This design was run with modified .lib files in place of the original ASAP7 PDK's. Gate delays, capacitances and power were changed (see the excerpt below), so these are not the results of the original ASAP7. The PDK's .lef, .gds and wire RC files are unchanged.

===== src/rtl/data_ram_arbiter.sv =====
// data_ram_arbiter: shares one data RAM port between the CPU LSU (req0)
// and the display/DMA reader (req1) using round-robin arbitration.
// A requester may lock the grant for bursts. A starvation guard breaks a
// lock once the other side has waited MAX_WAIT cycles.
// Ports: clock, reset (async, active low);
//   reqN_valid/write/lock/address/wdata in, reqN_ready out;
//   rspN_valid/rdata/error out; lock_broken out;
//   ram_read_enable/write_enable/address/write_data out, ram_read_data in.
// Option: define DATA_RAM_ARB_BOUNDS_EN to reject addresses >= DEPTH
//   with an error response instead of touching the RAM.
module data_ram_arbiter #(
    parameter int ADDR_WIDTH = 17,
    parameter int DATA_WIDTH = 24,
    parameter int DEPTH      = 90000,
    parameter int MAX_WAIT   = 16
) (
    input  logic                  clock,
    input  logic                  reset,
    input  logic                  req0_valid,
    input  logic                  req0_write,
    input  logic                  req0_lock,
    input  logic [ADDR_WIDTH-1:0] req0_address,
    input  logic [DATA_WIDTH-1:0] req0_wdata,
    output logic                  req0_ready,
    output logic                  rsp0_valid,
    output logic [DATA_WIDTH-1:0] rsp0_rdata,
    output logic                  rsp0_error,
    input  logic                  req1_valid,
    input  logic                  req1_write,
    input  logic                  req1_lock,
    input  logic [ADDR_WIDTH-1:0] req1_address,
    input  logic [DATA_WIDTH-1:0] req1_wdata,
    output logic                  req1_ready,
    output logic                  rsp1_valid,
    output logic [DATA_WIDTH-1:0] rsp1_rdata,
    output logic                  rsp1_error,
    output logic                  lock_broken,
    output logic                  ram_read_enable,
    output logic                  ram_write_enable,
    output logic [ADDR_WIDTH-1:0] ram_address,
    output logic [DATA_WIDTH-1:0] ram_write_data,
    input  logic [DATA_WIDTH-1:0] ram_read_data
);

    typedef enum logic [1:0] {
        IDLE,
        LOCKED0,
        LOCKED1
    } state_t;

    localparam logic [7:0] WAIT_LIMIT = 8'(MAX_WAIT);

    state_t                state;
    state_t                state_next;
    logic                  last_grant;
    logic                  last_grant_next;
    logic [7:0]            wait_count;
    logic [7:0]            wait_count_next;
    logic                  grant0;
    logic                  grant1;
    logic                  break_lock;
    logic                  xfer;
    logic                  win_write;
    logic                  win_lock;
    logic                  win_oob;
    logic [ADDR_WIDTH-1:0] win_address;
    logic [DATA_WIDTH-1:0] win_wdata;
    logic                  rsp_pending;
    logic                  rsp_owner;
    logic                  rsp_write;
    logic                  rsp_oob;
    logic [DATA_WIDTH-1:0] rdata_gated;

    // Grant decision. Under a lock only the owner is served, unless the
    // waiter has been blocked for MAX_WAIT cycles.
    always_comb begin
        grant0     = 1'b0;
        grant1     = 1'b0;
        break_lock = 1'b0;
        unique case (state)
            IDLE: begin
                grant0 = req0_valid && (!req1_valid || last_grant);
                grant1 = req1_valid && (!req0_valid || !last_grant);
            end
            LOCKED0: begin
                break_lock = (wait_count == WAIT_LIMIT) && req1_valid;
                grant1     = break_lock;
                grant0     = req0_valid && !break_lock;
            end
            LOCKED1: begin
                break_lock = (wait_count == WAIT_LIMIT) && req0_valid;
                grant0     = break_lock;
                grant1     = req1_valid && !break_lock;
            end
            default: begin
                grant0 = 1'b0;
            end
        endcase
        if (!reset) begin
            grant0     = 1'b0;
            grant1     = 1'b0;
            break_lock = 1'b0;
        end
    end

    assign xfer        = grant0 || grant1;
    assign win_write   = grant1 ? req1_write   : req0_write;
    assign win_lock    = grant1 ? req1_lock    : req0_lock;
    assign win_address = grant1 ? req1_address : req0_address;
    assign win_wdata   = grant1 ? req1_wdata   : req0_wdata;

`ifdef DATA_RAM_ARB_BOUNDS_EN
    localparam logic [ADDR_WIDTH:0] LIMIT = (ADDR_WIDTH + 1)'(DEPTH);
    assign win_oob = {1'b0, win_address} >= LIMIT;
`else
    assign win_oob = 1'b0;
`endif

    // The winner's lock bit alone picks the next state, which covers
    // idle grants, owner bursts and a waiter taking over a broken lock.
    always_comb begin
        state_next      = state;
        last_grant_next = last_grant;
        wait_count_next = 8'd0;
        if (xfer) begin
            last_grant_next = grant1;
            if (win_lock) begin
                state_next = grant1 ? LOCKED1 : LOCKED0;
            end else begin
                state_next = IDLE;
            end
        end
        if (state == LOCKED0 && req1_valid && !grant1) begin
            wait_count_next = wait_count + 8'd1;
        end
        if (state == LOCKED1 && req0_valid && !grant0) begin
            wait_count_next = wait_count + 8'd1;
        end
    end

    always_ff @(posedge clock or negedge reset) begin
        if (!reset) begin
            state       <= IDLE;
            last_grant  <= 1'b1;
            wait_count  <= 8'd0;
            rsp_pending <= 1'b0;
            rsp_owner   <= 1'b0;
            rsp_write   <= 1'b0;
            rsp_oob     <= 1'b0;
        end else begin
            state       <= state_next;
            last_grant  <= last_grant_next;
            wait_count  <= wait_count_next;
            rsp_pending <= xfer;
            rsp_owner   <= grant1;
            rsp_write   <= win_write;
            rsp_oob     <= win_oob;
        end
    end

    assign req0_ready  = grant0;
    assign req1_ready  = grant1;
    assign lock_broken = break_lock;

    assign ram_write_enable = xfer && win_write && !win_oob;
    assign ram_read_enable  = xfer && !win_write && !win_oob;
    assign ram_address      = xfer ? win_address : '0;
    assign ram_write_data   = xfer ? win_wdata : '0;

    // Only real reads carry RAM data back; writes and rejected
    // accesses answer with zero.
    assign rdata_gated = (rsp_pending && !rsp_write && !rsp_oob) ?
                         ram_read_data : '0;

    assign rsp0_valid = rsp_pending && !rsp_owner;
    assign rsp1_valid = rsp_pending && rsp_owner;
    assign rsp0_rdata = rsp0_valid ? rdata_gated : '0;
    assign rsp1_rdata = rsp1_valid ? rdata_gated : '0;
    assign rsp0_error = rsp0_valid && rsp_oob;
    assign rsp1_error = rsp1_valid && rsp_oob;

endmodule


===== config.mk =====
export PLATFORM = asap7
export DESIGN_NAME = data_ram_arbiter
export DESIGN_NICKNAME = d
export VERILOG_FILES = /design/src/rtl/data_ram_arbiter.sv
export SDC_FILE = /design/constraint.sdc
export NUM_CORES = 1
export LEC_CHECK = 0
export BUFFER_PORTS_ARGS = -buffer_cell BUFx2_ASAP7_75t_R
export CAP_MARGIN = 20
export CORE_MARGIN = 0.75
export CORE_UTILIZATION = 41
export CORNER = TC
export CTS_CLUSTER_SIZE = 16
export DETAILED_ROUTE_END_ITERATION = 16
export HOLD_SLACK_MARGIN = 15.0
export MAX_ROUTING_LAYER = M5
export PLACE_DENSITY = 0.95
export SETUP_SLACK_MARGIN = 5.0
export SYNTH_ARGS = -nofsm -noshare
export SYNTH_HDL_FRONTEND = slang
export SYNTH_SLANG_ARGS = --single-unit
export TC_NLDM_LIB_FILES = /design/modified/asap7sc7p5t_AO_RVT_TT_nldm_211120.lib /design/modified/asap7sc7p5t_INVBUF_RVT_TT_nldm_220122.lib /design/modified/asap7sc7p5t_OA_RVT_TT_nldm_211120.lib /design/modified/asap7sc7p5t_SIMPLE_RVT_TT_nldm_211120.lib /design/modified/asap7sc7p5t_SEQ_RVT_TT_nldm_220123.lib

===== constraint.sdc =====
# times in ps, capacitances in fF
create_clock -name clock -period 609 [get_ports clock]
set_clock_uncertainty 20 [all_clocks]
set_input_delay 121.8 -clock clock [delete_from_list [all_inputs] [get_ports clock]]
set_output_delay 121.8 -clock clock [all_outputs]
set_load 1 [all_outputs]

===== asap7_excerpts/config.mk =====
# Some lines of asap7/config.mk
# A value set with ?= is a default, which the design's own settings replace.
export DONT_USE_CELLS          = *x1p*_ASAP7* *xp*_ASAP7*
export DONT_USE_CELLS          += SDF* ICG*
export IO_PLACER_H             ?= M4
export IO_PLACER_V             ?= M5
export MIN_ROUTING_LAYER       ?= M2
export MIN_CLK_ROUTING_LAYER   ?= M4
export MAX_ROUTING_LAYER       ?= M7

===== asap7_excerpts/tech.lef =====
# Some lines of asap7/lef/asap7_tech_1x_201209.lef
LAYER M1
  TYPE ROUTING ;
  DIRECTION VERTICAL ;
  PITCH 0.036 ;
  WIDTH 0.018 ;
END M1
LAYER M2
  TYPE ROUTING ;
  DIRECTION HORIZONTAL ;
  WIDTH 0.018 ;
  PITCH 0.045 0.036 ;
END M2
LAYER M3
  TYPE ROUTING ;
  DIRECTION VERTICAL ;
  PITCH 0.036 ;
  WIDTH 0.018 ;
END M3
LAYER M4
  TYPE ROUTING ;
  DIRECTION HORIZONTAL ;
  PITCH 0.048 ;
  WIDTH 0.024 ;
END M4
LAYER M5
  TYPE ROUTING ;
  DIRECTION VERTICAL ;
  PITCH 0.048 ;
  WIDTH 0.024 ;
END M5
LAYER M6
  TYPE ROUTING ;
  DIRECTION HORIZONTAL ;
  PITCH 0.064 ;
  WIDTH 0.032 ;
END M6
LAYER M7
  TYPE ROUTING ;
  DIRECTION VERTICAL ;
  PITCH 0.064 ;
  WIDTH 0.032 ;
  TYPE ROUTING ;
  DIRECTION VERTICAL ;
END M7
# Some lines of asap7/lef/asap7sc7p5t_28_R_1x_220121a.lef
SITE asap7sc7p5t
  CLASS CORE ;
  SIZE 0.054 BY 0.270 ;
END asap7sc7p5t

===== asap7_excerpts/setRC.tcl =====
# Some lines of asap7/setRC.tcl
# kohm/um and fF/um, for estimates until the routed wires are extracted.
set_layer_rc -layer M2 -resistance 4.62311E-02 -capacitance 1.84542E-01
set_layer_rc -layer M3 -resistance 3.63251E-02 -capacitance 1.53955E-01
set_layer_rc -layer M4 -resistance 2.03083E-02 -capacitance 1.89434E-01
set_layer_rc -layer M5 -resistance 1.93005E-02 -capacitance 1.71593E-01
set_layer_rc -layer M6 -resistance 1.18619E-02 -capacitance 1.76146E-01
set_layer_rc -layer M7 -resistance 1.25311E-02 -capacitance 1.47030E-01
set_wire_rc -signal -resistance 3.23151E-02 -capacitance 1.73323E-01
set_wire_rc -clock -resistance 5.13971E-02 -capacitance 1.44549E-01

===== asap7_excerpts/modified/cells.lib =====
/* Modified .lib (not the original ASAP7 values) */
/* Excerpt of the modified library that the flow read. It holds, for a selection of cell families,
   the type with the most total area after synthesis of the first run. It also covers part of the
   worst setup path after layout of the first run. Some of that path's arcs have their delay table,
   with only the index points near the path's slews and loads. Where several tables fit an arc's
   edges, the slowest sets its delay; tables that set no delay on this path are left out. Further
   tables are examples, with their first few index points only. All files have the units and
   conditions of the first. Other cells, attributes and tables are omitted. */
/* /design/modified/asap7sc7p5t_AO_RVT_TT_nldm_211120.lib (modified) */
library (asap7sc7p5t_AO_RVT_TT_nldm_211120) {
  delay_model : table_lookup;
  capacitive_load_unit (1,ff);
  leakage_power_unit : "1pW";
  time_unit : "1ps";
  voltage_unit : "1V";
  nom_voltage : 0.7;
  lu_table_template (delay_template_7x7_x1) {
    variable_1 : input_net_transition;
    variable_2 : total_output_net_capacitance;
  }
  power_lut_template (power_template_7x7_x1) {
    variable_1 : input_transition_time;
    variable_2 : total_output_net_capacitance;
  }
  cell (AO21x1_ASAP7_75t_R) {
    area : 0.08748;
    pin (Y) {
      direction : output;
      function : "(A1 * A2) + (B)";
      timing () {
        related_pin : "A1";
        timing_sense : positive_unate;
        timing_type : combinational;
        cell_fall (delay_template_7x7_x1) {
          index_1 ("5, 10, 20");
          index_2 ("23.04, 46.08");
          values ( \
            "60.0504, 107.8", \
            "61.0019, 108.753", \
            "63.0863, 110.84" \
          );
        }
      }
    }
    pin (A1) {
      direction : input;
      capacitance : 0.500422;
    }
    pin (A2) {
      direction : input;
      capacitance : 0.513018;
    }
    pin (B) {
      direction : input;
      capacitance : 0.513663;
    }
  }
  cell (AO32x1_ASAP7_75t_R) {
    area : 0.11664;
    leakage_power () {
      value : 91.59;
    }
    pin (Y) {
      direction : output;
      function : "(A1 * A2 * A3) + (B1 * B2)";
      timing () {
        related_pin : "A3";
        timing_sense : positive_unate;
        timing_type : combinational;
        when : "(A1 * A2 * B1 * !B2)";
        cell_fall (delay_template_7x7_x1) {
          index_1 ("80, 160, 320");
          index_2 ("0.72, 1.44, 2.88");
          values ( \
            "30.3613, 32.6825, 36.4736", \
            "38.244, 40.7391, 44.702", \
            "50.0939, 52.8336, 57.075" \
          );
        }
      }
      internal_power () {
        related_pin : "B2";
        when : "(!A1 * !A2 * !A3 * B1)";
        rise_power (power_template_7x7_x1) {
          index_1 ("5, 10, 20");
          index_2 ("0.72, 1.44");
          values ( \
            "0.099651, 0.103265", \
            "0.0972027, 0.100775", \
            "0.0934458, 0.0961143" \
          );
        }
      }
    }
    pin (A1) {
      direction : input;
      capacitance : 0.452159;
    }
    pin (A2) {
      direction : input;
      capacitance : 0.375185;
    }
    pin (A3) {
      direction : input;
      capacitance : 0.418794;
    }
    pin (B1) {
      direction : input;
      capacitance : 0.398746;
    }
    pin (B2) {
      direction : input;
      capacitance : 0.36102;
    }
  }
}
/* /design/modified/asap7sc7p5t_INVBUF_RVT_TT_nldm_220122.lib (modified) */
library (asap7sc7p5t_INVBUF_RVT_TT_nldm_211120) {
  lu_table_template (delay_template_7x7_x1) {
    variable_1 : input_net_transition;
    variable_2 : total_output_net_capacitance;
  }
  cell (BUFx2_ASAP7_75t_R) {
    area : 0.0729;
    leakage_power () {
      value : 87.3126;
    }
    pin (Y) {
      direction : output;
      function : "A";
      timing () {
        related_pin : "A";
        timing_sense : positive_unate;
        timing_type : combinational;
        cell_fall (delay_template_7x7_x1) {
          index_1 ("5, 10");
          index_2 ("1.44, 2.88");
          values ( \
            "12.5589, 14.632", \
            "13.7049, 15.7928" \
          );
        }
      }
    }
    pin (A) {
      direction : input;
      capacitance : 0.523593;
    }
  }
  cell (INVx1_ASAP7_75t_R) {
    area : 0.04374;
    leakage_power () {
      value : 32.7416;
    }
    pin (Y) {
      direction : output;
      function : "!A";
      timing () {
        related_pin : "A";
        timing_sense : negative_unate;
        timing_type : combinational;
        cell_rise (delay_template_7x7_x1) {
          index_1 ("5, 10");
          index_2 ("0.72, 1.44");
          values ( \
            "6.83808, 9.74284", \
            "8.61237, 11.4997" \
          );
        }
      }
    }
    pin (A) {
      direction : input;
      capacitance : 0.712917;
    }
  }
}
/* /design/modified/asap7sc7p5t_OA_RVT_TT_nldm_211120.lib (modified) */
library (asap7sc7p5t_OA_RVT_TT_nldm_211120) {
  lu_table_template (delay_template_7x7_x1) {
    variable_1 : input_net_transition;
    variable_2 : total_output_net_capacitance;
  }
  cell (OA21x2_ASAP7_75t_R) {
    area : 0.10206;
    leakage_power () {
      value : 119.141;
    }
    pin (Y) {
      direction : output;
      function : "(A1 * B) + (A2 * B)";
      timing () {
        related_pin : "A1";
        timing_sense : positive_unate;
        timing_type : combinational;
        cell_rise (delay_template_7x7_x1) {
          index_1 ("5, 10, 20");
          index_2 ("1.44, 2.88");
          values ( \
            "17.0383, 20.0173", \
            "18.2668, 21.2438", \
            "20.9408, 23.8726" \
          );
        }
      }
    }
    pin (A1) {
      direction : input;
      capacitance : 0.432654;
    }
    pin (A2) {
      direction : input;
      capacitance : 0.456215;
    }
    pin (B) {
      direction : input;
      capacitance : 0.44667;
    }
  }
}
/* /design/modified/asap7sc7p5t_SIMPLE_RVT_TT_nldm_211120.lib (modified) */
library (asap7sc7p5t_SIMPLE_RVT_TT_nldm_211120) {
  lu_table_template (delay_template_7x7_x1) {
    variable_1 : input_net_transition;
    variable_2 : total_output_net_capacitance;
  }
  power_lut_template (power_template_7x7_x1) {
    variable_1 : input_transition_time;
    variable_2 : total_output_net_capacitance;
  }
  cell (AND2x2_ASAP7_75t_R) {
    area : 0.08748;
    leakage_power () {
      value : 178.245;
    }
    pin (Y) {
      direction : output;
      function : "(A * B)";
      internal_power () {
        related_pin : "B";
        rise_power (power_template_7x7_x1) {
          index_1 ("5, 10");
          index_2 ("1.44, 2.88, 5.76");
          values ( \
            "0.168093, 0.175703, 0.183495", \
            "0.164846, 0.172373, 0.180344" \
          );
        }
      }
    }
    pin (A) {
      direction : input;
      capacitance : 0.45916;
    }
    pin (B) {
      direction : input;
      capacitance : 0.500006;
    }
  }
  cell (AND4x1_ASAP7_75t_R) {
    area : 0.10206;
    pin (Y) {
      direction : output;
      function : "(A * B * C * D)";
      timing () {
        related_pin : "A";
        timing_sense : positive_unate;
        timing_type : combinational;
        cell_rise (delay_template_7x7_x1) {
          index_1 ("20, 40, 80");
          index_2 ("0.72, 1.44, 2.88");
          values ( \
            "19.3085, 21.9537, 26.4196", \
            "22.6211, 25.3066, 29.7758", \
            "27.2255, 29.9249, 34.4945" \
          );
        }
      }
    }
    pin (A) {
      direction : input;
      capacitance : 0.564889;
    }
    pin (B) {
      direction : input;
      capacitance : 0.524895;
    }
    pin (C) {
      direction : input;
      capacitance : 0.521839;
    }
    pin (D) {
      direction : input;
      capacitance : 0.53939;
    }
  }
  cell (AND5x1_ASAP7_75t_R) {
    area : 0.11664;
    pin (Y) {
      direction : output;
      function : "(A * B * C * D * E)";
      timing () {
        related_pin : "E";
        timing_sense : positive_unate;
        timing_type : combinational;
        cell_rise (delay_template_7x7_x1) {
          index_1 ("5, 10");
          index_2 ("5.76, 11.52");
          values ( \
            "38.8086, 53.8806", \
            "39.4348, 54.5021" \
          );
        }
      }
    }
    pin (A) {
      direction : input;
      capacitance : 0.489681;
    }
    pin (B) {
      direction : input;
      capacitance : 0.444279;
    }
    pin (C) {
      direction : input;
      capacitance : 0.443397;
    }
    pin (D) {
      direction : input;
      capacitance : 0.444764;
    }
    pin (E) {
      direction : input;
      capacitance : 0.479773;
    }
  }
  cell (NAND2x1_ASAP7_75t_R) {
    area : 0.08748;
    leakage_power () {
      value : 112.22;
    }
    pin (Y) {
      direction : output;
      function : "(!A) + (!B)";
      timing () {
        related_pin : "B";
        timing_sense : negative_unate;
        timing_type : combinational;
        cell_fall (delay_template_7x7_x1) {
          index_1 ("20, 40, 80");
          index_2 ("2.88, 5.76, 11.52");
          values ( \
            "11.5347, 16.8906, 27.546", \
            "15.0586, 21.2906, 32.0678", \
            "19.5133, 27.9832, 40.8253" \
          );
        }
      }
    }
    pin (A) {
      direction : input;
      capacitance : 0.802048;
    }
    pin (B) {
      direction : input;
      capacitance : 0.802168;
    }
  }
  cell (NOR2x1_ASAP7_75t_R) {
    area : 0.08748;
    leakage_power () {
      value : 50.8789;
    }
    pin (Y) {
      direction : output;
      function : "(!A * !B)";
      timing () {
        related_pin : "A";
        timing_sense : negative_unate;
        timing_type : combinational;
        cell_rise (delay_template_7x7_x1) {
          index_1 ("5, 10, 20");
          index_2 ("0.72, 1.44, 2.88");
          values ( \
            "7.69181, 10.017, 14.5977", \
            "8.93795, 11.2815, 15.886", \
            "10.9165, 13.5242, 18.1535" \
          );
        }
      }
    }
    pin (A) {
      direction : input;
      capacitance : 1.09148;
    }
    pin (B) {
      direction : input;
      capacitance : 1.10873;
    }
  }
  cell (OR3x1_ASAP7_75t_R) {
    area : 0.08748;
    leakage_power () {
      value : 93.8472;
    }
    pin (Y) {
      direction : output;
      function : "(A) + (B) + (C)";
      timing () {
        related_pin : "A";
        timing_sense : positive_unate;
        timing_type : combinational;
        cell_rise (delay_template_7x7_x1) {
          index_1 ("5, 10, 20");
          index_2 ("0.72, 1.44, 2.88");
          values ( \
            "15.6995, 19.3107, 26.1732", \
            "17.6769, 21.2812, 28.1546", \
            "21.0694, 24.6824, 31.5633" \
          );
        }
      }
    }
    pin (A) {
      direction : input;
      capacitance : 0.656575;
    }
    pin (B) {
      direction : input;
      capacitance : 0.613899;
    }
    pin (C) {
      direction : input;
      capacitance : 0.614216;
    }
  }
  cell (TIEHIx1_ASAP7_75t_R) {
    area : 0.04374;
    leakage_power () {
      value : 0.57871;
    }
    pin (H) {
      direction : output;
      function : "1";
    }
  }
  cell (XOR2x2_ASAP7_75t_R) {
    area : 0.16038;
    leakage_power () {
      value : 165.114;
    }
    pin (Y) {
      direction : output;
      function : "(A * !B) + (!A * B)";
      timing () {
        related_pin : "A";
        timing_sense : positive_unate;
        timing_type : combinational;
        when : "!B";
        cell_rise (delay_template_7x7_x1) {
          index_1 ("5, 10, 20");
          index_2 ("1.44, 2.88");
          values ( \
            "22.6214, 26.4579", \
            "23.806, 27.6399", \
            "26.0026, 29.8185" \
          );
        }
      }
    }
    pin (A) {
      direction : input;
      capacitance : 0.745878;
    }
    pin (B) {
      direction : input;
      capacitance : 0.787345;
    }
  }
}
/* /design/modified/asap7sc7p5t_SEQ_RVT_TT_nldm_220123.lib (modified) */
library (asap7sc7p5t_SEQ_RVT_TT_nldm_220123) {
  lu_table_template (delay_template_7x7) {
    variable_1 : input_net_transition;
    variable_2 : total_output_net_capacitance;
  }
  power_lut_template (passive_power_template_7x1) {
    variable_1 : input_transition_time;
  }
  cell (DFFASRHQNx1_ASAP7_75t_R) {
    area : 0.37908;
    leakage_power () {
      value : 207.76;
    }
    pin (QN) {
      direction : output;
      function : "IQN";
      timing () {
        related_pin : "CLK";
        timing_sense : non_unate;
        timing_type : rising_edge;
        cell_rise (delay_template_7x7) {
          index_1 ("10, 20");
          index_2 ("2.88, 5.76");
          values ( \
            "77.4073, 93.7725", \
            "81.3089, 97.6685" \
          );
        }
      }
    }
    pin (CLK) {
      direction : input;
      capacitance : 0.50456;
      internal_power () {
        when : "(!D * !RESETN * !SETN * !QN)";
        rise_power (passive_power_template_7x1) {
          index_1 ("5, 10");
          values ( \
            "0.339108, 0.335417" \
          );
        }
      }
    }
    pin (D) {
      direction : input;
      capacitance : 0.61223;
    }
    pin (RESETN) {
      direction : input;
      capacitance : 0.806371;
    }
    pin (SETN) {
      direction : input;
      capacitance : 1.1766;
    }
    ff (IQN,IQNN) {
      clear : "!SETN";
      clocked_on : "CLK";
      next_state : "!D";
      preset : "!RESETN";
    }
  }
}

# results with the modified .lib
The excerpt's cells in the synthesized netlist of the first run

Cells by type:

| cell             | number | area of all instances (sq um) |
|---|---|---|
| DFFASRHQNx1      | 14     | 5.307 |
| AO32x1           | 44     | 5.132 |
| AND2x2           | 55     | 4.811 |
| BUFx2            | 66     | 4.811 |
| NAND2x1          | 9      | 0.787 |
| INVx1            | 9      | 0.394 |
| XOR2x2           | 2      | 0.321 |
| OA21x2           | 3      | 0.306 |
| AO21x1           | 3      | 0.262 |
| OR3x1            | 3      | 0.262 |
| AND5x1           | 1      | 0.117 |
| AND4x1           | 1      | 0.102 |
| NOR2x1           | 1      | 0.087 |
| TIEHIx1          | 1      | 0.044 |
| other types (10) | 24     | 2.595 |
| all cells        | 236    | 25.340 |

Worst setup path after layout of the first run, arc by arc

Loads are pin plus wire capacitance. Wire resistance can move a delay away from a plain table lookup.

Path kind: register -> output
Launch clock arrival: 28.4 ps

Arcs:

| cell        | arc       | edge in and out | input wire delay (ps) | input transition (ps) | fanout | load capacitance (fF) | cell delay (ps) | arrival at the output (ps) |
|---|---|---|---|---|---|---|---|---|
| DFFASRHQNx1 | CLK to QN | rise to rise    | 0.0                   | 18.7                  | 6      | 4.67                  | 90.9            | 119.3 |
| AND4x1      | A to Y    | rise to rise    | 0.2                   | 65.4                  | 1      | 0.52                  | 24.8            | 144.3 |
| AND5x1      | E to Y    | rise to rise    | 0.0                   | 8.8                   | 6      | 4.74                  | 36.3            | 180.7 |
| NAND2x1     | B to Y    | rise to fall    | 0.7                   | 33.6                  | 4      | 3.47                  | 15.1            | 196.4 |
| AO21x1      | A1 to Y   | fall to fall    | 0.2                   | 19.5                  | 43     | 23.98                 | 61.6            | 258.1 |
| AO32x1      | A3 to Y   | fall to fall    | 8.3                   | 117.6                 | 1      | 0.75                  | 34.1            | 300.5 |
| BUFx2       | A to Y    | fall to fall    | 0.1                   | 8.9                   | 1      | 1.15                  | 13.0            | 313.6 |

Arrival time: 313.7 ps
Required time: 467.2 ps
Setup slack: 153.5 ps

# results with the modified .lib
==> results by group, run 1 <==
Power and ir drop
  • VDD IR max: ~1.5 mV
  • Pwr dens: 4490 nW/µm²
  • P_int: 113 µW
  • Clock power frac: 0.116
  • Seq pwr share: 0.242
  • Overall Power: 173 µW
  • NetSw: approximately 60 µW
  • Logic pwr share: 0.642
  • Sw Share: 0.348
  • Leak: 0.0298 µW

Finish
  • Final instance area: 38.5 µm²
  • Layout Area Growth over Synthesis: 52.0%
  • Nets: 514
  • Area of the multi-input gates: 14.7 µm²
  • Share of cells above drive strength 1: 0.699
  • Number of fill cells: 321
  • Storage cell area: around 5.3 µm²
  • Diodes inserted: 0

Detailed routing
  • Avg WL per Cell: approximately 1.9 µm
  • Post-route M2 wirelength: ~270 µm
  • Iteration-0 DRC Markers: around 130
  • M4 WL post-DR: 160 µm
  • Drt pass-1 iters: 4
  • Via density: 6.49
  • DRC: 0
  • Via count: about 3k
  • Drt total wl: ~840 µm
  • Routed M3 length: 323 µm
  • Antenna Violating Nets Remaining: 0

Timing
  • Fmax: 2.20 GHz
  • Setup_tns: 0 ps
  • Pins Over Slew Limit: 0
  • Max_slew headroom: 0.535
  • Worst setup margin: 154 ps
  • Final-report setup violation count: 0
  • Crit share post-route: 0.748
  • Worst Tran Pin Value: 149 ps
  • Hold slack final: 42.9 ps
  • Unrepaired setup endpoints after global routing: false
  • Final hold violations: 0
  • Fin crit period: 455 ps

Synth
  • Seq/Total Area, Yosys: 0.209
  • Most frequent cell after synthesis: BUFx2
  • Commonest cells post-synth: BUFx2, AND2x2, AO32x1, DFFASRHQNx1, AND3x1
  • Ys async rst share: 1.00
  • Synth top area cells: DFFASRHQNx1, AO32x1, BUFx2
  • Flops & latches, synth: 14
  • Post-synthesis average cell area: 0.107 µm²
  • Dominant cell type by area after synthesis: DFFASRHQNx1
  • Yosys cell types: 24
  • Post-synth top area share: 0.209
  • Mapped Cells: 236
  • Top FF cell, synth: DFFASRHQNx1
  • Synth Cell Area: 25.3 µm²
  • Warnings, synthesis: 1

CTS
  • Clk sinks: 14
  • Cts hold-fix bufs: 0
  • H-tree Lvls: 1
  • Clock transition at path regs: 19 ps
  • CTS Buffer Depth: 2
  • Post-CTS sizing: 0
  • CTS tree: done
  • Setup bufs post-CTS: 0
  • Clock latency at the later pin of the worst-skew pair: 29 ps
  • CTS Buf Count: 3
  • Root Buffer: BUFx2

Floorplanning
  • Core area: 59.2 µm²
  • Die area: 87.6 µm²
  • Initial Util: 0.428
  • Die width: about 9.4 µm
  • Ports: 212
  • Row count: 28
  • Vert. Die Dim: roughly 9.4 µm

Worst setup path
  • Worst EP required: 467 ps
  • Startpoint Class: flop
  • CP arrival: 314 ps
  • Critical setup path kind: reg -> out
  • Worst path slowest cell: DFFASRHQNx1
  • Critical register-to-register path startpoint: wait_count[0]
  • Crit end category: output pin
  • CP startpoint: wait_count[0]
  • CP cell instances: AND4x1 -> AND5x1 -> NAND2x1 -> AO21x1 -> AO32x1 -> BUFx2
  • Crit-path max cell delay: 91 ps
  • CP max FO: 43

Global routing
  • Global-route wire length before repair: 1280 µm
  • Largest net degree at the start of global routing: 63
  • Global router's overall resource usage: 0.146
  • Total congestion overflow: 0
  • Vias in the first global route: between 2k and 3k

Worst hold path
  • Worst hold path type: reg -> reg
  • Min-delay src: last_grant

Placed design
  • Pre-CTS setup slack: around 180 ps
  • Area after DPL: 38.2 µm²
  • GP Congestion: approximately 0.72
  • Port bufs: 209
  • Dpl hpwl: 714 µm

Job
  • MaxCap Viol Count: 0

Outcome
  • Status: finished clean
-- metal layers --
metal,vias up,share of wire,global-route usage
M7,-,0,-
M6,0,0,-
M5,0,0.11,0.0649
M4,102,0.19,0.0488
M3,344,0.38,0.194
M2,1394,0.31,0.246
M1,1113,-,-
-- power by group through the flow --
stage	combinational (µW)	sequential, µW	clock, µW
floorplan	87.3	41.5	0
global placement	109	42.2	0
detailed placement	111	42.5	0
CTS	111	41.9	20.4
global route	116	42.3	21.8
finish	111	41.8	20.1
-- final timing paths --
kind | slack [ps] | to | cells after the start
worst min register to register | 43 | last_grant | 1
worst min-delay path | 43 | last_grant | 1
max in group asynchronous | 427 | last_grant | 2
min in group asynchronous | 79 | state[0] | 2
worst max register to register | 282 | wait_count[7] | 5
worst max-delay path | 154 | ram_write_data[16] | 6
-- per-stage QoR --
| step | utilization | instances |
|---|---|---|
| final | 0.651 | 455 |
| after global routing | 0.651 | 455 |
| after CTS | 0.651 | 455 |
| after detailed placement | 0.645 | 451 |
| after global placement | 0.645 | 451 |
| after floorplan | - | 250 |
-- layout make-up --
cell class                 count  area share
multi-input combinational    145       0.383
clock buffer                   4     0.00871
tie                           16      0.0182
sequential                    14       0.138
timing repair buffer         211       0.400
inverter                       9      0.0102
tap                           56      0.0424
-- sequential cells by signal (all words and copies together), names as in the netlist --
name	count
wait_count	8
rsp_owner	1
state	2
last_grant	1
rsp_write	1
rsp_pending	1
-- placed cells by master (no fill, tap or decap), drive strengths merged, types with 2 or more instances in the layout --
cell type | netlist | routed
INV | 9 | 9
OR3 | 3 | 3
AO32 | 44 | 44
OAI22 | 2 | 2
OA21 | 3 | 3
AND2 | 55 | 55
BUF | 66 | 215
TIEHI | 1 | 14
OR2 | 2 | 2
AND3 | 11 | 11
OAI21 | 2 | 2
NAND2 | 9 | 9
XOR2 | 2 | 2
TIELO | 1 | 2
DFFASRHQN | 14 | 14
AO21 | 3 | 3
AOI21 | 2 | 2
-- logic make-up (layout without fill, tap and decap cells) --
group / Yosys count / in the layout / share of synthesized area
compound gates: 58 / 58 / 0.270
other cells: 2 / 16 / 0.00345
xor+xnor: 2 / 2 / 0.0127
flops: 14 / 14 / 0.209
buf+inv: 75 / 224 / 0.205
simple gates: 85 / 85 / 0.299
-- critical path, delay by kind of cell (launching register included) --
| kind | cells | cell delay (ps) |
|---|---|---|
| buffers and inverters | 1 | 13 |
| flip-flops | 1 | 91 |
| AND/OR/NAND/NOR | 3 | 76 |
| AO/OA/AOI/OAI | 2 | 96 |
Note: power is estimated with default switching activity, not from simulation.
==> inputs of run 2 (changes only) <==
ABC_AREA = 1   (was default)
CORE_UTILIZATION = 42   (was 41)
PLACE_DENSITY = 0.89   (was 0.95)
clock period = 460 ps   (was 609 ps; I/O delays follow)
# results with the modified .lib
==> results by group, run 2 <==
Outcome
  • Status: finished clean

Power and ir drop
  • Clock power frac: 0.092 (-0.024)
  • Sw Share: 0.446 (+0.0973)
  • Leak: 0.0313 µW (+5.3%)
  • VDD IR max: 1.90 mV (+24%)
  • P_int: 163 µW (+45%)
  • Logic pwr share: 0.730 (+0.088)
  • NetSw: 132 µW (+120%)
  • Pwr dens: 6060 nW/µm² (+35%)
  • Seq pwr share: 0.178 (-0.064)

Worst setup path
  • Reg2Reg Depth: 7 (+2)
  • Critical setup path kind: reg -> out
  • CP cell instances: INVx1 -> AND3x1 -> NAND3x2 -> AOI21x1 -> BUFx10 -> AOI21x1 -> AOI21x1 -> BUFx2
  • Sum of buffers and inverters on the critical path: 3 (+2)
  • Worst path slowest cell: DFFASRHQNx1
  • R2R Setup Slk: 188 ps (-94 ps)
  • Crit-path max cell delay: 97 ps (+6 ps)
  • Worst EP required: 348 ps (-119 ps)
  • CP dominant cell by count: AOI21x1
  • CP max FO: 64 (+49%)
  • Cell class contributing the biggest share of worst-path delay: flip-flops
  • Worst path depth: 8 (+2)
  • CP arrival: 312 ps (about the same)
  • Startpoint Class: flop
  • Crit end category: output pin

Global routing
  • Vias in the first global route: 3350 (+18%)
  • Global router's overall resource usage: 0.131 (-0.0150)
  • Largest net degree at the start of global routing: 65 (+3.2%)
  • Total congestion overflow: 0 (unchanged)
  • Global-route wire length before repair: 1450 µm (+13%)

Detailed routing
  • Uppermost layer routed: M5
  • Drt total wl: 910 µm (+8.1%)
  • Via count: 3374 (+14%)
  • Antenna Violating Nets Remaining: 0 (unchanged)
  • M4 WL post-DR: 144 µm (-10%)
  • Avg WL per Cell: 1.60 µm (-14%)
  • Post-route M2 wirelength: 301 µm (+14%)
  • Drt pass-1 iters: 2 (-2)
  • Iteration-0 DRC Markers: 69 (-47%)
  • DRC: 0 (unchanged)
  • Routed M3 length: 388 µm (+20%)
  • Via density: 5.92 (-8.8%)

CTS
  • Root Buffer: BUFx2
  • H-tree Lvls: 1 (unchanged)
  • Clock latency at the later pin of the worst-skew pair: 29 ps (about the same)
  • Clk sinks: 14 (unchanged)
  • CTS tree: done
  • CTS Buf Count: 3 (unchanged)
  • CTS Buffer Depth: 2 (unchanged)
  • Clock transition at path regs: 19 ps (about the same)
  • Post-CTS sizing: 0 (unchanged)
  • Setup bufs post-CTS: 0 (unchanged)
  • Cts hold-fix bufs: 0 (unchanged)

Synth
  • Simple-gate portion of the synthesized area: 0.265 (-0.0337)
  • Post-synthesis average cell area: 0.110 µm² (+2.8%)
  • Post-synth top area share: 0.346 (+0.137)
  • Commonest cells post-synth: AOI21x1, INVx1, AND3x1, NAND2x1, DFFASRHQNx1
  • Compound-Gate Fraction of Synth Area: 0.375 (+0.106)
  • Adder-Cell Fraction of Synth Area: 0 (unchanged)
  • Most frequent cell after synthesis: AOI21x1
  • Post-synthesis xor/xnor area fraction: 0.0243 (+0.0116)
  • Mapped Cells: 299 (+27%)
  • Ys async rst share: 1.00 (unchanged)
  • Warnings, synthesis: 1 (unchanged)
  • Yosys cell types: 24 (unchanged)
  • Synth top area cells: AOI21x1, DFFASRHQNx1, AND3x1
  • Synth Cell Area: 33.0 µm² (+30%)
  • Dominant cell type by area after synthesis: AOI21x1
  • Top FF cell, synth: DFFASRHQNx1
  • Flops & latches, synth: 14 (unchanged)
  • Main combinational cell family by area after synthesis: compound AO/OA/AOI/OAI gates
  • Seq/Total Area, Yosys: 0.161 (-0.0487)

Finish
  • Biggest register: wait_count
  • Commonest non-fill, non-tap cell in the layout: BUFx2
  • Utilization after layout: 0.636 (-0.0147)
  • Layout Area Growth over Synthesis: 47.4%
  • Number of fill cells: 431 (+34%)
  • Number of flip-flops in the largest register: 8 (unchanged)
  • Area of the multi-input gates: 22.0 µm² (+49%)
  • Share of cells above drive strength 1: 0.466 (-0.233)
  • Most frequent cells in the layout: BUFx2, AOI21x1, INVx1
  • Storage cell area: 5.31 µm² (unchanged)
  • Largest regs: wait_count (8), state (2)
  • Nets: 621 (+21%)
  • Final std cells w/o fill: 570 (+25%)
  • Diodes inserted: 0 (unchanged)

Placed design
  • GP Congestion: 0.630 (-13%)
  • Port bufs: 209 (unchanged)
  • Pre-CTS setup slack: 77.7 ps (-106 ps)
  • Dpl cells: 566 (+25%)
  • Dpl hpwl: 818 µm (+15%)

Timing
  • Worst setup margin: 35.8 ps (-118 ps)
  • Max_slew headroom: 0.523 (-0.0122)
  • Crit share post-route: 0.922
  • Setup_tns: 0 ps (unchanged)
  • Unrepaired setup endpoints after global routing: false
  • Fin crit period: 424 ps
  • Fmax: 2.36 GHz
  • Final-report setup violation count: 0 (unchanged)
  • Worst Tran Pin Value: 153 ps (+3.92 ps)
  • Hold slack final: 30.8 ps (-12.1 ps)
  • Pins Over Slew Limit: 0 (unchanged)
  • Final hold violations: 0 (unchanged)

Worst hold path
  • Worst hold path type: in -> async

Floorplanning
  • Die area: 107 µm² (+23%)
  • Row count: 32 (+14%)
  • Core area: 76.5 µm² (+29%)
  • Vert. Die Dim: 10.4 µm (+11%)
  • Initial Util: 0.431 (+0.00332)
  • Die width: 10.4 µm (+11%)
  • Ports: 212 (unchanged)

Job
  • MaxCap Viol Count: 0 (unchanged)
[run 2: cell types whose count changed after synthesis, moves of 4 or more]
cell     delta
BUFx12f     +4
AOI21x1    +96
BUFx6f      +4
INVx1      +47
AO32x1     -44
AND3x1     +40
BUFx2      -54
NAND2x1    +10
AND2x2     -53
BUFx3       +4
NOR2x1      +5
[run 2: stage by stage]
stage                     instance area (µm²)  power [µW]
after global placement                   48.3         266
after CTS                                48.7         296
final                                    48.7         295
after global routing                     48.7         307
after detailed placement                 48.3         269
after floorplan                          33.6         206
[run 2: cells by family (layout without fill, tap and decap cells)]
family          after synthesis  in the layout
flops                        14             14
other cells                   2             16
buf+inv                      84            277
simple gates                 89             89
xor+xnor                      5              5
compound gates              105            105
[run 2: final timing paths]
kind	to	start
max	ram_write_data[19]	state[0]
min	rsp_owner	reset
max reg2reg	state[1]	state[0]
min reg2reg	last_grant	last_grant
max in group asynchronous	last_grant	reset
min in group clock	state[0]	req0_lock
[run 2: area by class of cell]
class,count,share of cell area
Clock buffer,4,0.00689
Inverter,58,0.0527
Multi-Input combinational cell,199,0.451
Sequential cell,14,0.109
Tap cell,64,0.0383
Tie cell,16,0.0144
Timing Repair Buffer,215,0.327
[run 2: routing by layer]
layer | track usage | vias to the layer above
M1 | - | 1370
M2 | 0.214 | 1658
M3 | 0.181 | 265
M4 | 0.0435 | 81
M5 | 0.0574 | 0
M6 | - | 0
M7 | - | -
[run 2: power by group through the flow]
| stage | clock (µW) | combinational (µW) | sequential, µW |
|---|---|---|---|
| global placement | 0 | 213 | 53.0 |
| finish | 27.2 | 215 | 52.6 |
| floorplan | 0 | 154 | 51.8 |
| global route | 28.4 | 226 | 52.9 |
| detailed placement | 0 | 216 | 53.1 |
| CTS | 27.0 | 216 | 52.4 |
==> inputs of run 3 (changes only) <==
--- a/config.mk
+++ b/config.mk
@@ -18,2 +18,3 @@
 export PLACE_DENSITY = 0.89
+export REMOVE_ABC_BUFFERS = 1
 export SETUP_SLACK_MARGIN = 5.0
--- a/constraint.sdc
+++ b/constraint.sdc
@@ -5,2 +5,2 @@
 set_output_delay 92 -clock clock [all_outputs]
-set_load 1 [all_outputs]
+set_load 5 [all_outputs]
# results with the modified .lib
==> results by group, run 3 (synthesis gave the netlist of run 2 again) <==
Outcome
  • Status: finished clean

Detailed routing
  • Via count: 3323 (-1.5%)
  • Iteration-0 DRC Markers: 18 (-74%)
  • Via density: 5.84 (-1.3%)
  • Drt pass-1 iters: 3 (+1)
  • Antenna Violating Nets Remaining: 0 (unchanged)
  • DRC: 0 (unchanged)
  • Avg WL per Cell: 1.60 µm (about the same)
  • Drt total wl: 908 µm (-0.22%)

Worst setup path
  • Crit end category: output pin
  • CP startpoint: state[0]
  • Reg2Reg Depth: 7 (unchanged)
  • R2R Setup Slk: 174 ps (-14 ps)
  • FF-to-FF End: rsp_write
  • Worst EP required: 348 ps (about the same)
  • Startpoint Class: flop
  • Critical setup path kind: reg -> out
  • Setup crit end: ram_write_data[18]
  • CP arrival: 305 ps (-7 ps)
  • Critical register-to-register path startpoint: state[0]
  • CP max FO: 41 (-36%)

Finish
  • Layout Area Growth over Synthesis: 46.7%
  • Share of cells above drive strength 1: 0.465 (-0.00106)
  • Most frequent cells in the layout: BUFx2, AOI21x1, INVx1
  • Number of flip-flops in the largest register: 8 (unchanged)
  • Commonest non-fill, non-tap cell in the layout: BUFx2
  • Number of fill cells: 439 (+1.9%)
  • Diodes inserted: 0 (unchanged)
  • Utilization after layout: 0.633 (-0.00305)
  • Nets: 621 (unchanged)
  • Largest regs: wait_count (8), state (2)
  • Biggest register: wait_count
  • Final instance area: 48.4 µm² (-0.48%)

Floorplanning
  • Row count: 32 (unchanged)
  • Vert. Die Dim: 10.4 µm (unchanged)
  • Core area: 76.5 µm² (unchanged)
  • Die area: 107 µm² (unchanged)
  • Die width: 10.4 µm (unchanged)
  • Initial Util: 0.431 (unchanged)
  • Ports: 212 (unchanged)

Global routing
  • Vias in the first global route: 3361 (+0.33%)
  • Largest net degree at the start of global routing: 49 (-25%)
  • Global-route wire length before repair: 1450 µm (about the same)
  • Total congestion overflow: 0 (unchanged)
  • Global router's overall resource usage: 0.130 (-0.000449)

CTS
  • Root Buffer: BUFx2
  • CTS Buf Count: 3 (unchanged)
  • Clock latency at the later pin of the worst-skew pair: 28 ps (about the same)
  • Clk sinks: 14 (unchanged)
  • Setup bufs post-CTS: 0 (unchanged)
  • Cts hold-fix bufs: 0 (unchanged)
  • Post-CTS sizing: 0 (unchanged)
  • Clock transition at path regs: 17 ps (-2 ps)
  • CTS Buffer Depth: 2 (unchanged)
  • H-tree Lvls: 1 (unchanged)
  • CTS tree: done

Power and ir drop
  • Leak: 0.0311 µW (-0.89%)
  • Pwr dens: 7180 nW/µm² (+18%)
  • VDD IR max: 2.01 mV (+5.8%)

Timing
  • Final-report setup violation count: 0 (unchanged)
  • Worst Tran Pin Value: 156 ps (+3.79 ps)
  • Fin crit period: 417 ps (-7.27 ps)
  • Max_slew headroom: 0.511 (-0.0119)
  • Unrepaired setup endpoints after global routing: false
  • Pins Over Slew Limit: 0 (unchanged)
  • Fmax: 2.40 GHz (+1.7%)
  • Hold slack final: 31.5 ps (+0.694 ps)
  • Final hold violations: 0 (unchanged)
  • Crit share post-route: 0.906 (-0.0158)

Placed design
  • Area after DPL: 48.2 µm² (-0.24%)
  • GP Congestion: 0.646 (+2.7%)
  • Dpl hpwl: 804 µm (-1.8%)
  • Port bufs: 209 (unchanged)

Job
  • MaxCap Viol Count: 0 (unchanged)

Worst hold path
  • Worst hold path type: in -> async
-- run 3: cell types whose count changed in the layout (fill, tap and decap cells not counted), sizes merged --
cell	previous run	this run
BUF	219	218
-- run 3: worst min path at each step --
stage,to,slack [ps]
2_1_floorplan,last_grant,41
3_3_place_gp,last_grant,49
3_5_place_dp,last_grant,49
4_1_cts,state[1],32
5_1_grt,wait_count[0],32
6_report,wait_count[6],31
-- run 3: stage by stage --
stage	setup TNS (ps)	std cells	setup WS, ps	total power [µW]
floorplan	-3311	287	-90.0	246
global placement	0	566	76.6	325
detailed placement	0	566	72.3	328
CTS	0	569	47.4	349
global route	0	569	30.5	361
finish	0	569	43.1	348
-- run 3: where the power goes --
part	internal, µW	total (µW)	switching (µW)
Clock	9.30	20.9	11.6
Sequential	43.8	51.9	8.12
Combinational	106	275	169
-- run 3: layout make-up --
cell class | instances | area (µm²) | share of cell area
multi-input cells | 199 | 22.0 | 0.453
repair buffers | 215 | 15.8 | 0.327
flip-flops and latches | 14 | 5.31 | 0.110
inverters | 58 | 2.57 | 0.0530
well taps | 64 | 1.87 | 0.0385
tie cells | 16 | 0.700 | 0.0144
clock buffers | 3 | 0.219 | 0.00452
-- run 3: per-layer routing --
layer | up-vias | routed length, µm | GRT usage
M2 | 1590 | 278 | 0.206
M1 | 1369 | - | -
M5 | 0 | 73 | 0.0559
M3 | 287 | 374 | 0.173
M4 | 77 | 182 | 0.0625
M7 | - | 0 | -
M6 | 0 | 0 | -
-- run 3: worst max-delay path, cell delays in order (launching register included) --
cell and delay, ps:
DFFASRHQNx1 94, INVx1 25, AND3x1 28, NAND3x2 13, AOI21x1 11, BUFx3 48
AOI21x1 15, AOI21x1 9, BUFx2 20
